===== src/rtl/noc_packetizer.sv =====
// Injection-side network interface: turns a send request plus a payload stream
// into a HEAD/BODY/TAIL (or HEADTAIL) wormhole packet for the router local port.
module noc_packetizer #(
  parameter  int X_WIDTH    = 2,
  parameter  int Y_WIDTH    = 2,
  parameter  int DATA_WIDTH = 32,
  parameter  int MAX_LEN    = 4,
  localparam int LEN_W      = $clog2(MAX_LEN+1)
) (
  input  logic                  clk,
  input  logic                  rst_n,
  input  logic [X_WIDTH-1:0]    id_x,
  input  logic [Y_WIDTH-1:0]    id_y,
  input  logic                  req_valid,
  output logic                  req_ready,
  input  logic [X_WIDTH-1:0]    req_dst_x,
  input  logic [Y_WIDTH-1:0]    req_dst_y,
  input  logic [LEN_W-1:0]      req_len,
  input  logic                  data_valid,
  output logic                  data_ready,
  input  logic [DATA_WIDTH-1:0] data_in,
  output logic                  flit_valid,
  input  logic                  flit_ready,
  output logic [1:0]            flit_type,
  output logic [DATA_WIDTH-1:0] flit_data,
  output logic                  busy,
  output logic                  err_len,
  output logic [15:0]           pkt_count
);

  localparam logic [1:0] IDLE = 2'd0;
  localparam logic [1:0] HEAD = 2'd1;
  localparam logic [1:0] BODY = 2'd2;

  localparam logic [1:0] FT_HEAD     = 2'b00;
  localparam logic [1:0] FT_BODY     = 2'b01;
  localparam logic [1:0] FT_TAIL     = 2'b10;
  localparam logic [1:0] FT_HEADTAIL = 2'b11;

  localparam logic [LEN_W-1:0] MAXL = LEN_W'(MAX_LEN);

  // Packed MSB-first, so dst_y lands in the flit LSBs.
  typedef struct packed {
    logic [LEN_W-1:0]   len;
    logic [X_WIDTH-1:0] src_x;
    logic [Y_WIDTH-1:0] src_y;
    logic [X_WIDTH-1:0] dst_x;
    logic [Y_WIDTH-1:0] dst_y;
  } hdr_t;

  localparam int HDR_W = $bits(hdr_t);

  logic [1:0]            state;
  logic [X_WIDTH-1:0]    dst_x;
  logic [Y_WIDTH-1:0]    dst_y;
  logic [LEN_W-1:0]      len;
  logic [LEN_W-1:0]      remaining;
  hdr_t                  hdr;
  logic [DATA_WIDTH-1:0] hdr_data;

  always_comb begin
    hdr.len   = len;
    hdr.src_x = id_x;
    hdr.src_y = id_y;
    hdr.dst_x = dst_x;
    hdr.dst_y = dst_y;
    hdr_data  = '0;
    hdr_data[HDR_W-1:0] = hdr;
  end

  always_ff @(posedge clk or negedge rst_n) begin
    if (!rst_n) begin
      state     <= IDLE;
      dst_x     <= '0;
      dst_y     <= '0;
      len       <= '0;
      remaining <= '0;
      err_len   <= 1'b0;
      pkt_count <= '0;
    end else begin
      err_len <= 1'b0;
      case (state)
        IDLE: if (req_valid) begin
          dst_x   <= req_dst_x;
          dst_y   <= req_dst_y;
          len     <= (req_len > MAXL) ? MAXL : req_len;
          err_len <= (req_len > MAXL);
          state   <= HEAD;
        end
        HEAD: if (flit_ready) begin
          if (len == '0) begin
            state     <= IDLE;
            pkt_count <= pkt_count + 16'd1;
          end else begin
            state     <= BODY;
            remaining <= len;
          end
        end
        BODY: if (data_valid && flit_ready) begin
          remaining <= remaining - LEN_W'(1);
          if (remaining == LEN_W'(1)) begin
            state     <= IDLE;
            pkt_count <= pkt_count + 16'd1;
          end
        end
        default: state <= IDLE;
      endcase
    end
  end

  // Body flits are a straight pass-through of the payload handshake.
  always_comb begin
    req_ready  = 1'b0;
    data_ready = 1'b0;
    flit_valid = 1'b0;
    flit_type  = FT_HEAD;
    flit_data  = '0;
    case (state)
      IDLE: req_ready = 1'b1;
      HEAD: begin
        flit_valid = 1'b1;
        flit_type  = (len == '0) ? FT_HEADTAIL : FT_HEAD;
        flit_data  = hdr_data;
      end
      BODY: begin
        flit_valid = data_valid;
        data_ready = flit_ready;
        flit_type  = (remaining == LEN_W'(1)) ? FT_TAIL : FT_BODY;
        flit_data  = data_in;
      end
      default: ;
    endcase
  end

  assign busy = (state != IDLE);

endmodule


===== config.mk =====
export PLATFORM = ihp-sg13g2
export DESIGN_NAME = noc_packetizer
export DESIGN_NICKNAME = d
export VERILOG_FILES = /design/src/rtl/noc_packetizer.sv
export SDC_FILE = /design/constraint.sdc
export NUM_CORES = 1
export LEC_CHECK = 0
export BUFFER_PORTS_ARGS = -buffer_cell sg13g2_buf_2
export CORE_MARGIN = 22
export CORE_UTILIZATION = 49
export DETAILED_ROUTE_END_ITERATION = 10
export PLACE_DENSITY = 0.91
export SLEW_MARGIN = 10
export SYNTH_ARGS = -nofsm -noshare
export SYNTH_HDL_FRONTEND = slang
export SYNTH_SLANG_ARGS = --single-unit

===== constraint.sdc =====
create_clock -name clk -period 1.8 [get_ports clk]
set_input_delay 0.09 -clock clk [delete_from_list [all_inputs] [get_ports clk]]
set_output_delay 0.09 -clock clk [all_outputs]
set_load 0.02 [all_outputs]

==> flow_results.xml, run 1 <==
<?xml version="1.0" encoding="UTF-8"?>
<metrics>
  <group name="timing">
    <metric name="setup_ws" unit="ns">0.3691</metric>
    <metric name="worst_slew_pin_tran" unit="ns">0.3445</metric>
    <metric name="unrepaired_setup_endpoints_after_global_routing" unit="">false</metric>
    <metric name="setup-tns-final" unit="ns">0</metric>
    <metric name="final_max_slew_viol_count" unit="">0</metric>
    <metric name="final.period_utilization" unit="">0.7949</metric>
    <metric name="pins_over_their_fanout_limit" unit="">0</metric>
    <metric name="peak_freq" unit="GHz">0.6989</metric>
    <metric name="fin_skew" unit="ns">0.003564</metric>
    <metric name="max_slew_margin" unit="">0.8626</metric>
    <metric name="report.final.hold_viol_count" unit="">0</metric>
    <metric name="worst_hold_slack" unit="ns">0.06944</metric>
    <metric name="period_needed" unit="ns">1.431</metric>
    <metric name="report.final.setup_viol" unit="">0</metric>
  </group>
  <group name="drt">
    <metric name="detail_route.drc_violations" unit="">0</metric>
    <metric name="drt-pass1-iter-count" unit="">4</metric>
    <metric name="ant_nets" unit="">0</metric>
    <metric name="via_count" unit="">1583</metric>
    <metric name="initialDrtViolationCount" unit="">61</metric>
    <metric name="drt-metal2-wl" unit="um">4911</metric>
    <metric name="routed-wl-metal4" unit="um">131</metric>
    <metric name="routed-wl-metal3" unit="um">2599</metric>
    <metric name="routed_via_density" unit="">5.259</metric>
    <metric name="wirelength" unit="um">7642</metric>
    <metric name="route.detailed.wl_per_inst" unit="um">25.39</metric>
  </group>
  <group name="cts">
    <metric name="ctsRootBufferMaster" unit="">buf_4</metric>
    <metric name="htree_levels" unit="">3</metric>
    <metric name="cts_num_sinks" unit="">29</metric>
    <metric name="cts_made_buffers" unit="">9</metric>
    <metric name="worst_setup_hold_path_clk_slew" unit="ns">0.04</metric>
    <metric name="post_cts.repair.setup_buffers" unit="">0</metric>
    <metric name="worst_skew_pair.late_latency" unit="ns">0.21</metric>
    <metric name="hold_buffers" unit="">0</metric>
    <metric name="post_cts_resized" unit="">0</metric>
    <metric name="cts_tree" unit="">done</metric>
    <metric name="cts_max_path_buffers" unit="">2</metric>
  </group>
  <group name="pwr">
    <metric name="power_frac_seq" unit="">0.487</metric>
    <metric name="switching_share" unit="">0.3170</metric>
    <metric name="powerDensity" unit="mW/mm^2">610.2</metric>
    <metric name="net-switching-power" unit="W">0.0007787</metric>
    <metric name="fraction_of_power_consumed_by_combinational_cells" unit="">0.378</metric>
    <metric name="intPower" unit="W">0.001678</metric>
    <metric name="leakage" unit="nW">135.7</metric>
    <metric name="power_frac_clock" unit="">0.135</metric>
    <metric name="irDropWorstVdd" unit="uV">4534</metric>
  </group>
  <group name="global_routing">
    <metric name="globalRoute.busiestLayer" unit="">Metal2</metric>
    <metric name="antenna_violations_before_repair" unit="">0</metric>
    <metric name="wire_length_of_the_first_global_routing_pass" unit="um">11530</metric>
    <metric name="grt_overflow_total" unit="">0</metric>
    <metric name="grt_util_metal2" unit="">0.2162</metric>
    <metric name="global_route.usage.total" unit="">0.07357</metric>
    <metric name="grt_util_metal3" unit="">0.09472</metric>
    <metric name="grt_pass1_vias" unit="">1633</metric>
    <metric name="grtUsagemetal4" unit="">0</metric>
    <metric name="grt_start_max_net_pins" unit="">9</metric>
  </group>
  <group name="cells_and_area">
    <metric name="filler_cell_count" unit="">298</metric>
    <metric name="num_antenna_cells" unit="">0</metric>
    <metric name="layout-drive-gt1-share" unit="">0.3987</metric>
    <metric name="finalCoreUtilization" unit="">0.6934</metric>
    <metric name="syn2layout_area_growth" unit="%">38.00</metric>
    <metric name="layout.nets" unit="">348</metric>
  </group>
  <group name="floorplanning">
    <metric name="design.core.area" unit="mm^2">0.005806</metric>
    <metric name="fp-row-count" unit="">20</metric>
    <metric name="die_area" unit="mm^2">0.01468</metric>
    <metric name="die_h" unit="um">121.2</metric>
    <metric name="die_width" unit="um">121.2</metric>
    <metric name="io_pins" unit="">103</metric>
    <metric name="tap_cells" unit="">0</metric>
    <metric name="starting_density_of_the_core" unit="">0.5025</metric>
  </group>
  <group name="placement">
    <metric name="io_buffers" unit="">102</metric>
    <metric name="place.gp.congestion" unit="">0.5451</metric>
    <metric name="place_worst_setup_slack" unit="ns">0.4664</metric>
    <metric name="dp_hpwl" unit="um">6451</metric>
  </group>
  <group name="critical_path">
    <metric name="worstSetupStartpointType" unit="">flip-flop</metric>
    <metric name="data_arrival_critical_path" unit="ns">1.34</metric>
    <metric name="data_required_time_of_the_worst_path" unit="ns">1.71</metric>
    <metric name="worst-setup-path-type" unit="">reg2out</metric>
    <metric name="endpoint_kind" unit="">output port</metric>
    <metric name="maximum_fanout_encountered_on_the_critical_timing_path" unit="">8</metric>
  </group>
  <group name="synthesis">
    <metric name="synth_area" unit="mm^2">0.002918</metric>
    <metric name="synth_top_area_share" unit="">0.4870</metric>
    <metric name="synthesis.instances" unit="">181</metric>
    <metric name="synth.largest_area_cell" unit="">dfrbpq_1</metric>
    <metric name="synthFlopType" unit="">dfrbpq_1</metric>
    <metric name="synth.top_cells.by_area" unit="">dfrbpq_1, and2_1, xnor2_1</metric>
    <metric name="seq_area_frac_synth" unit="">0.4870</metric>
    <metric name="syn_avg_cell_area" unit="um^2">16.12</metric>
    <metric name="syn-num-nets" unit="">229</metric>
    <metric name="yosysWarnings" unit="">1</metric>
    <metric name="yosys_register_bits" unit="">29</metric>
    <metric name="synth.distinct_cells" unit="">28</metric>
  </group>
  <group name="status">
    <metric name="status" unit="">completed</metric>
  </group>
  <group name="run">
    <metric name="maxCapViolCount" unit="">0</metric>
  </group>
  <group name="min_path">
    <metric name="holdCritPathClass" unit="">in2reg</metric>
  </group>
</metrics>
-- registers in the layout, indices dropped and copies added, names as in the netlist --
signal and cells:
dst_y 2, err_len 1, remaining 3, state 2, len 3, pkt_count 16, dst_x 2
-- layout make-up --
| cell class | instances | area [um^2] | share of cell area |
|---|---|---|---|
| clock buffers | 9 | 130.6 | 0.03245 |
| clock inverters | 3 | 16.33 | 0.004056 |
| inverters | 25 | 137.9 | 0.03425 |
| multi-input cells | 121 | 1308 | 0.3249 |
| flip-flops and latches | 29 | 1421 | 0.3529 |
| repair buffers | 114 | 1012 | 0.2515 |
-- layout by cell type (no fill, tap or decap), types with 5 or more instances in the layout --
cell type	count
a22oi_1	13
and2_1	24
buf_1	12
buf_2	102
buf_4	9
dfrbpq_1	29
inv_1	27
mux2_1	5
nand2_1	9
nand2b_1	7
nor3_1	5
o21ai_1	15
xnor2_1	10
xor2_1	6
-- cells in the mapped netlist (all sizes together), types with 2 or more instances --
library cell / number
dfrbpq: 29
inv: 25
and2: 24
o21ai: 15
a22oi: 13
xnor2: 10
nand2: 9
nor3: 8
nand2b: 7
buf: 6
xor2: 6
mux2: 5
nor2: 4
nand3: 3
nor2b: 3
nor4: 3
or2: 3
a21oi: 2
and4: 2
nand4: 2
-- power groups by stage --
stage / registers [W] / clock network, W / logic (W)
2_1_floorplan: 0.00121 / 0 / 0.000540
3_3_place_gp: 0.00120 / 0 / 0.000902
3_5_place_dp: 0.00120 / 0 / 0.000927
4_1_cts: 0.00120 / 0.000337 / 0.000938
5_1_grt: 0.00121 / 0.000357 / 0.00101
6_report: 0.00120 / 0.000332 / 0.000928
-- routing by layer --
layer / up-vias / share of wire
Metal5: - / 0
Metal4: 0 / 0.017
Metal3: 25 / 0.34
Metal2: 697 / 0.64
Metal1: 861 / -
-- stage by stage --
step                power [W]  instance area [um^2]  cells
global route         0.002580                  4026    301
finish               0.002457                  4026    301
global placement     0.002098                  3879    289
floorplan            0.001747                  2918    181
detailed placement   0.002132                  3879    289
CTS                  0.002472                  4026    301
-- critical path: stages (launching register included) --
cell	delay, ns
dfrbpq_1	0.22
nor2b_1	0.29
buf_1	0.20
buf_1	0.18
a22oi_1	0.10
inv_1	0.04
buf_2	0.10
-- path summary, 6_finish.rpt --
kind,startpoint,to,slack [ns],cells after the start
max,state[1],flit_data[5],0.37,6
min,req_len[1],len[1],0.07,3
max reg2reg,state[0],pkt_count[12],0.44,6
min reg2reg,pkt_count[15],pkt_count[15],0.28,1
max in group asynchronous,rst_n,pkt_count[15],1.39,2
min in group asynchronous,rst_n,pkt_count[13],0.13,1
-- kinds of logic (layout without fill, tap and decap cells) --
| logic type | Yosys count | count (layout) | synth area share |
|---|---|---|---|
| simple gates | 69 | 69 | 0.2320 |
| compound gates | 31 | 31 | 0.1056 |
| buf+inv | 31 | 151 | 0.06469 |
| flops | 29 | 29 | 0.4870 |
| xor+xnor | 16 | 16 | 0.07962 |
| mux | 5 | 5 | 0.03110 |
Power figures use the tool's default switching activity.
==> run 2, diff against run 1 <==
CORE_UTILIZATION = 46   (was 49)
PLACE_DENSITY = 0.86   (was 0.91)
clock period = 1.4 ns   (was 1.8 ns; I/O delays follow)
==> run 2 against run 1 <==
  * Die area up 4.1%
  * Routed wire length up 2.0%
  * Non-clock buffer count up 4
  * Setup slack worse by 0.25 ns
  * Via count up 2.1%
  * Flip-flop and latch count unchanged
  * Global-route usage down 0.30 points
  * Power up 30%
  * Sequential power up 28%
  * Register-to-register slack worse by 0.30 ns
  * Critical endpoint unchanged
==> flow_results.xml, run 2 (synthesis gave the netlist of run 1 again) <==
<?xml version="1.0" encoding="UTF-8"?>
<metrics>
  <group name="timing">
    <metric name="final_max_slew_viol_count" unit="">0</metric>
    <metric name="report.final.hold_viol_count" unit="">0</metric>
    <metric name="peak_freq" unit="GHz">0.7823</metric>
    <metric name="final.period_utilization" unit="">0.9130</metric>
    <metric name="period_needed" unit="ns">1.278</metric>
    <metric name="pins_over_their_fanout_limit" unit="">0</metric>
    <metric name="setup_ws" unit="ns">0.1218</metric>
    <metric name="max_slew_margin" unit="">0.8861</metric>
    <metric name="unrepaired_setup_endpoints_after_global_routing" unit="">false</metric>
    <metric name="setup-tns-final" unit="ns">0</metric>
    <metric name="fin_skew" unit="ns">0.003772</metric>
    <metric name="worst_slew_pin_tran" unit="ns">0.2857</metric>
    <metric name="report.final.setup_viol" unit="">0</metric>
  </group>
  <group name="min_path">
    <metric name="holdCritPathClass" unit="">in2reg</metric>
    <metric name="worst_hold_path.endpoint" unit="">len[0]</metric>
    <metric name="holdCritStartpoint" unit="">req_len[0]</metric>
    <metric name="worstHoldPathCells" unit="">3</metric>
  </group>
  <group name="cts">
    <metric name="hold_buffers" unit="">0</metric>
    <metric name="worst_skew_pair.late_latency" unit="ns">0.22</metric>
    <metric name="cts_made_buffers" unit="">9</metric>
    <metric name="cts_max_path_buffers" unit="">2</metric>
    <metric name="worst_setup_hold_path_clk_slew" unit="ns">0.04</metric>
    <metric name="cts_tree" unit="">done</metric>
    <metric name="htree_levels" unit="">3</metric>
    <metric name="ctsRootBufferMaster" unit="">buf_4</metric>
    <metric name="post_cts.repair.setup_buffers" unit="">0</metric>
    <metric name="cts_num_sinks" unit="">29</metric>
  </group>
  <group name="critical_path">
    <metric name="data_arrival_critical_path" unit="ns">1.21</metric>
    <metric name="worstPathBufferInverterCount" unit="">4</metric>
    <metric name="ff2ff_setup_slack" unit="ns">0.14</metric>
    <metric name="maximum_fanout_encountered_on_the_critical_timing_path" unit="">8</metric>
    <metric name="worst_path_max_delay_cell" unit="">dfrbpq_1</metric>
    <metric name="worst-r2r-cell-count" unit="">6</metric>
    <metric name="endpoint_kind" unit="">output port</metric>
    <metric name="crit_path_cell_trace" unit="">nor2b_2 &gt; buf_1 &gt; buf_1 &gt; a22oi_1 &gt; inv_1 &gt; buf_2</metric>
    <metric name="critPathMostFrequentCell" unit="">buf_1</metric>
    <metric name="data_required_time_of_the_worst_path" unit="ns">1.33</metric>
    <metric name="worst_r2r_endpoint" unit="">pkt_count[9]</metric>
    <metric name="worst-setup-path-type" unit="">reg2out</metric>
    <metric name="crit_path_max_incr_delay" unit="ns">0.23</metric>
    <metric name="timing.rr.start" unit="">len[2]</metric>
    <metric name="cp_top_family" unit="">buffers and inverters</metric>
    <metric name="worstSetupStartpointType" unit="">flip-flop</metric>
  </group>
  <group name="placement">
    <metric name="place_worst_setup_slack" unit="ns">0.1671</metric>
    <metric name="place.gp.congestion" unit="">0.5312</metric>
    <metric name="placedInstanceArea" unit="mm^2">0.003908</metric>
    <metric name="io_buffers" unit="">102</metric>
    <metric name="dp.cells" unit="">293</metric>
    <metric name="dp_hpwl" unit="um">6661</metric>
  </group>
  <group name="global_routing">
    <metric name="wire_length_of_the_first_global_routing_pass" unit="um">11680</metric>
    <metric name="grt_overflow_total" unit="">0</metric>
    <metric name="antenna_violations_before_repair" unit="">0</metric>
    <metric name="grtUsagemetal4" unit="">0</metric>
    <metric name="grt_pass1_vias" unit="">1602</metric>
    <metric name="grt_util_metal3" unit="">0.08331</metric>
    <metric name="globalRoute.busiestLayer" unit="">Metal2</metric>
    <metric name="grt_util_metal2" unit="">0.2166</metric>
    <metric name="grt_start_max_net_pins" unit="">9</metric>
    <metric name="global_route.usage.total" unit="">0.07055</metric>
  </group>
  <group name="drt">
    <metric name="drt-metal2-wl" unit="um">5195</metric>
    <metric name="route.detailed.wl_per_inst" unit="um">25.57</metric>
    <metric name="ant_nets" unit="">0</metric>
    <metric name="initialDrtViolationCount" unit="">64</metric>
    <metric name="drt-pass1-iter-count" unit="">4</metric>
    <metric name="routed-wl-metal3" unit="um">2491</metric>
    <metric name="detail_route.drc_violations" unit="">0</metric>
    <metric name="wirelength" unit="um">7798</metric>
    <metric name="routed_via_density" unit="">5.298</metric>
    <metric name="routed-wl-metal4" unit="um">111</metric>
    <metric name="via_count" unit="">1616</metric>
  </group>
  <group name="floorplanning">
    <metric name="die_width" unit="um">123.6</metric>
    <metric name="io_pins" unit="">103</metric>
    <metric name="die_h" unit="um">123.6</metric>
    <metric name="design.core.area" unit="mm^2">0.005988</metric>
    <metric name="tap_cells" unit="">0</metric>
    <metric name="die_area" unit="mm^2">0.01529</metric>
    <metric name="starting_density_of_the_core" unit="">0.4873</metric>
    <metric name="fp-row-count" unit="">20</metric>
  </group>
  <group name="cells_and_area">
    <metric name="finalInstanceArea" unit="mm^2">0.004062</metric>
    <metric name="flip_flop_count_of_the_largest_register_all_copies_and_words_added" unit="">16</metric>
    <metric name="num_antenna_cells" unit="">0</metric>
    <metric name="layout.nets" unit="">352</metric>
    <metric name="most_common_cell_after_layout_fill_and_taps_aside" unit="">buf_2</metric>
    <metric name="syn2layout_area_growth" unit="%">39.24</metric>
    <metric name="most-common-layout-cells" unit="">buf_2, dfrbpq_1, inv_1</metric>
    <metric name="filler_cell_count" unit="">310</metric>
    <metric name="top_register_by_number_of_flip_flops" unit="">pkt_count</metric>
    <metric name="post_layout_nonfiller_instances" unit="">305</metric>
    <metric name="biggestRegsByFlops" unit="">pkt_count x16, len x3, remaining x3</metric>
    <metric name="layout-drive-gt1-share" unit="">0.4033</metric>
  </group>
  <group name="pwr">
    <metric name="irDropWorstVdd" unit="uV">8691</metric>
    <metric name="powerDensity" unit="mW/mm^2">785.0</metric>
    <metric name="post-layout-total-power" unit="W">0.003189</metric>
    <metric name="leakage" unit="nW">145.5</metric>
  </group>
  <group name="run">
    <metric name="maxCapViolCount" unit="">0</metric>
  </group>
  <group name="status">
    <metric name="status" unit="">completed</metric>
  </group>
</metrics>
==> run 2: cell types whose count changed in the layout (fill, tap and decap cells not counted), sizes merged <==
cell  before  now
buf      123  127
==> run 2: worst min-delay path: cells and delay by family <==
family / cells / cell delay [ns]
buffers and inverters: 1 / 0.06
AOI/OAI and AO/OA: 1 / 0.05
and+or+nand+nor: 1 / 0.04
==> run 2: how the worst max path moves through the flow <==
stage	from	endpoint	slack (ns)	cells past startpoint
global placement	len[2]	pkt_count[6]	0.21	6
global route	state[1]	flit_data[5]	0.02	6
CTS	state[1]	flit_type[0]	0.02	6
detailed placement	len[2]	pkt_count[9]	0.17	6
floorplan	pkt_count[4]	pkt_count[15]	0.27	5
finish	state[1]	flit_data[5]	0.12	6
==> run 2: area by class of cell <==
type | count | area (um^2) | share of cell area
clock buffer | 9 | 130.6 | 0.03216
clock inverter | 3 | 16.33 | 0.004020
sequential | 29 | 1421 | 0.3497
timing repair buffer | 118 | 1045 | 0.2573
inverter | 25 | 137.9 | 0.03394
multi-input combinational | 121 | 1312 | 0.3229
==> run 2: what timing repair did <==
action,CTS,global route
hold endpoints to repair,0,0
resized for setup,0,3
setup endpoints to repair,0,21
==> run 2: where the power goes <==
group	internal, W	switching, W
clock network	0.000241	0.000194
registers	0.00140	0.000135
logic	0.000527	0.000689
total	0.00217	0.00102
==> run 2: metal layers <==
| layer | up-vias | part of all wire |
|---|---|---|
| Metal5 | - | 0 |
| Metal4 | 0 | 0.014 |
| Metal3 | 22 | 0.32 |
| Metal2 | 730 | 0.67 |
| Metal1 | 864 | - |
==> run 2: stage by stage <==
step / util / hold WS (ns)
global placement: 0.6527 / 0.2518
global route: 0.6785 / 0.01538
detailed placement: 0.6527 / 0.2556
floorplan: - / 0.1574
CTS: 0.6773 / 0.02868
finish: 0.6785 / 0.03270
==> run 3, diff against run 2 <==
CORE_ASPECT_RATIO = 1.1   (was unset)
==> run 3 against run 2 <==
  * Worst hold slack better by 0.011 ns
  * Setup slack worse by 0.016 ns
  * Via count shrank 1.6%
  * Clock power is 2% lower
  * Power decreased by 0.72%
  * Fmax down 1.3%
  * Utilization down 0.49 points
  * Critical endpoint is now flit_data[8]
==> flow_results.xml, run 3 (synthesis gave the netlist of run 1 again) <==
<?xml version="1.0" encoding="UTF-8"?>
<metrics>
  <group name="status">
    <metric name="status" unit="">completed</metric>
  </group>
  <group name="floorplanning">
    <metric name="die_h" unit="um">127.5</metric>
    <metric name="starting_density_of_the_core" unit="">0.4846</metric>
    <metric name="tap_cells" unit="">0</metric>
    <metric name="design.core.area" unit="mm^2">0.006020</metric>
    <metric name="die_width" unit="um">119.9</metric>
    <metric name="fp-row-count" unit="">21</metric>
    <metric name="die_area" unit="mm^2">0.01529</metric>
    <metric name="io_pins" unit="">103</metric>
  </group>
  <group name="timing">
    <metric name="period_needed" unit="ns">1.294</metric>
    <metric name="unrepaired_setup_endpoints_after_global_routing" unit="">false</metric>
    <metric name="final_max_slew_viol_count" unit="">0</metric>
    <metric name="final.period_utilization" unit="">0.9246</metric>
    <metric name="max_slew_margin" unit="">0.8867</metric>
    <metric name="report.final.hold_viol_count" unit="">0</metric>
    <metric name="setup_ws" unit="ns">0.1055</metric>
    <metric name="peak_freq" unit="GHz">0.7725</metric>
    <metric name="setup-tns-final" unit="ns">0</metric>
    <metric name="worst_slew_pin_tran" unit="ns">0.2841</metric>
    <metric name="fin_skew" unit="ns">0.005481</metric>
    <metric name="pins_over_their_fanout_limit" unit="">0</metric>
    <metric name="report.final.setup_viol" unit="">0</metric>
  </group>
  <group name="cts">
    <metric name="worst_skew_pair.late_latency" unit="ns">0.21</metric>
    <metric name="post_cts.repair.setup_buffers" unit="">0</metric>
    <metric name="cts_made_buffers" unit="">9</metric>
    <metric name="ctsRootBufferMaster" unit="">buf_4</metric>
    <metric name="cts_max_path_buffers" unit="">2</metric>
    <metric name="htree_levels" unit="">3</metric>
    <metric name="cts_num_sinks" unit="">29</metric>
    <metric name="worst_setup_hold_path_clk_slew" unit="ns">0.04</metric>
    <metric name="cts_tree" unit="">done</metric>
  </group>
  <group name="min_path">
    <metric name="holdCritStartpoint" unit="">req_len[0]</metric>
    <metric name="worstHoldPathCells" unit="">3</metric>
    <metric name="holdCritPathClass" unit="">in2reg</metric>
  </group>
  <group name="critical_path">
    <metric name="critPathMostFrequentCell" unit="">buf_1</metric>
    <metric name="data_required_time_of_the_worst_path" unit="ns">1.33</metric>
    <metric name="worst-setup-path-type" unit="">reg2out</metric>
    <metric name="worst-r2r-cell-count" unit="">6</metric>
    <metric name="crit_path_cell_trace" unit="">nor2b_2 &gt; buf_1 &gt; buf_1 &gt; a22oi_1 &gt; inv_1 &gt; buf_2</metric>
    <metric name="worstSetupStartpointType" unit="">flip-flop</metric>
    <metric name="maximum_fanout_encountered_on_the_critical_timing_path" unit="">8</metric>
    <metric name="worst_path_max_delay_cell" unit="">dfrbpq_1</metric>
    <metric name="crit_path_max_incr_delay" unit="ns">0.23</metric>
    <metric name="launch_point_of_the_critical_path" unit="">state[0]</metric>
    <metric name="endpoint_kind" unit="">output port</metric>
    <metric name="timing.rr.start" unit="">len[2]</metric>
    <metric name="data_arrival_critical_path" unit="ns">1.22</metric>
  </group>
  <group name="placement">
    <metric name="place_worst_setup_slack" unit="ns">0.1299</metric>
    <metric name="placedInstanceArea" unit="mm^2">0.003903</metric>
    <metric name="place.gp.congestion" unit="">0.5299</metric>
    <metric name="io_buffers" unit="">102</metric>
    <metric name="dp_hpwl" unit="um">6626</metric>
    <metric name="dp.cells" unit="">292</metric>
  </group>
  <group name="cells_and_area">
    <metric name="most-common-layout-cells" unit="">buf_2, dfrbpq_1, inv_1</metric>
    <metric name="num_antenna_cells" unit="">0</metric>
    <metric name="layout-drive-gt1-share" unit="">0.4046</metric>
    <metric name="syn2layout_area_growth" unit="%">38.99</metric>
    <metric name="layout.nets" unit="">351</metric>
    <metric name="top_register_by_number_of_flip_flops" unit="">pkt_count</metric>
    <metric name="most_common_cell_after_layout_fill_and_taps_aside" unit="">buf_2</metric>
    <metric name="post_layout_nonfiller_instances" unit="">304</metric>
    <metric name="biggestRegsByFlops" unit="">pkt_count x16, len x3, remaining x3</metric>
    <metric name="finalInstanceArea" unit="mm^2">0.004055</metric>
    <metric name="flip_flop_count_of_the_largest_register_all_copies_and_words_added" unit="">16</metric>
  </group>
  <group name="drt">
    <metric name="via_count" unit="">1590</metric>
    <metric name="ant_nets" unit="">0</metric>
    <metric name="routed_via_density" unit="">5.230</metric>
    <metric name="detail_route.drc_violations" unit="">0</metric>
    <metric name="wirelength" unit="um">7636</metric>
    <metric name="route.detailed.wl_per_inst" unit="um">25.12</metric>
    <metric name="initialDrtViolationCount" unit="">49</metric>
    <metric name="drt-pass1-iter-count" unit="">4</metric>
  </group>
  <group name="global_routing">
    <metric name="global_route.usage.total" unit="">0.07037</metric>
    <metric name="grt_pass1_vias" unit="">1679</metric>
    <metric name="wire_length_of_the_first_global_routing_pass" unit="um">11510</metric>
    <metric name="grt_overflow_total" unit="">0</metric>
    <metric name="antenna_violations_before_repair" unit="">0</metric>
    <metric name="grt_start_max_net_pins" unit="">9</metric>
  </group>
  <group name="run">
    <metric name="maxCapViolCount" unit="">0</metric>
  </group>
  <group name="pwr">
    <metric name="irDropWorstVdd" unit="uV">7850</metric>
    <metric name="powerDensity" unit="mW/mm^2">780.8</metric>
    <metric name="leakage" unit="nW">147.4</metric>
  </group>
</metrics>
-- run 3: changes by cell type in the layout (fill, tap and decap cells not counted), sizes merged --
cell  before  now
buf      127  126
-- run 3: final cells by class --
class / instances / area [um^2]
sequential: 29 / 1421
multi-input combinational: 121 / 1312
inverter: 25 / 137.9
timing repair buffer: 117 / 1038
clock inverter: 3 / 16.33
clock buffer: 9 / 130.6
fill: 316 / 1965
-- run 3: per-stage QoR --
step / total power [W] / utilization / hold slack [ns]
after floorplan: 0.002246 / - / 0.1574
after global placement: 0.002711 / 0.6483 / 0.2495
after detailed placement: 0.002750 / 0.6483 / 0.2509
after CTS: 0.003180 / 0.6727 / 0.03440
after global routing: 0.003339 / 0.6736 / 0.03292
final: 0.003166 / 0.6736 / 0.04343
-- run 3: metal layers --
metal,routed length (um),vias up,track usage
Metal5,0,-,0
Metal2,4826,703,0.2071
Metal4,101,0,0
Metal3,2709,22,0.09005
Metal1,-,865,-
-- run 3: worst max-delay path: cells and delay by family, from the launching register on --
family / cells / cell delay (ns)
AO/OA/AOI/OAI: 1 / 0.11
buffers and inverters: 4 / 0.54
flip-flops: 1 / 0.23
AND/OR/NAND/NOR: 1 / 0.15
-- run 3: path summary, 6_finish.rpt --
kind | endpoint | slack [ns]
setup / recovery | flit_data[8] | 0.11
hold / removal | len[0] | 0.04
setup reg to reg | pkt_count[6] | 0.11
hold reg to reg | pkt_count[15] | 0.28
max in group asynchronous | dst_y[1] | 0.90
min in group asynchronous | remaining[2] | 0.08
-- run 3: power by group --
group / internal (W) / total [W] / switching [W]
clock: 0.000241 / 0.000425 / 0.000184
sequential: 0.00140 / 0.00155 / 0.000144
combinational: 0.000522 / 0.00119 / 0.000673
total: 0.00217 / 0.00317 / 0.00100
-- run 3: repair_timing --
action                                  in CTS  in global routing
hold buffers                                 0                  0
endpoints found under the setup margin       0                 23
resized for setup                            0                  2
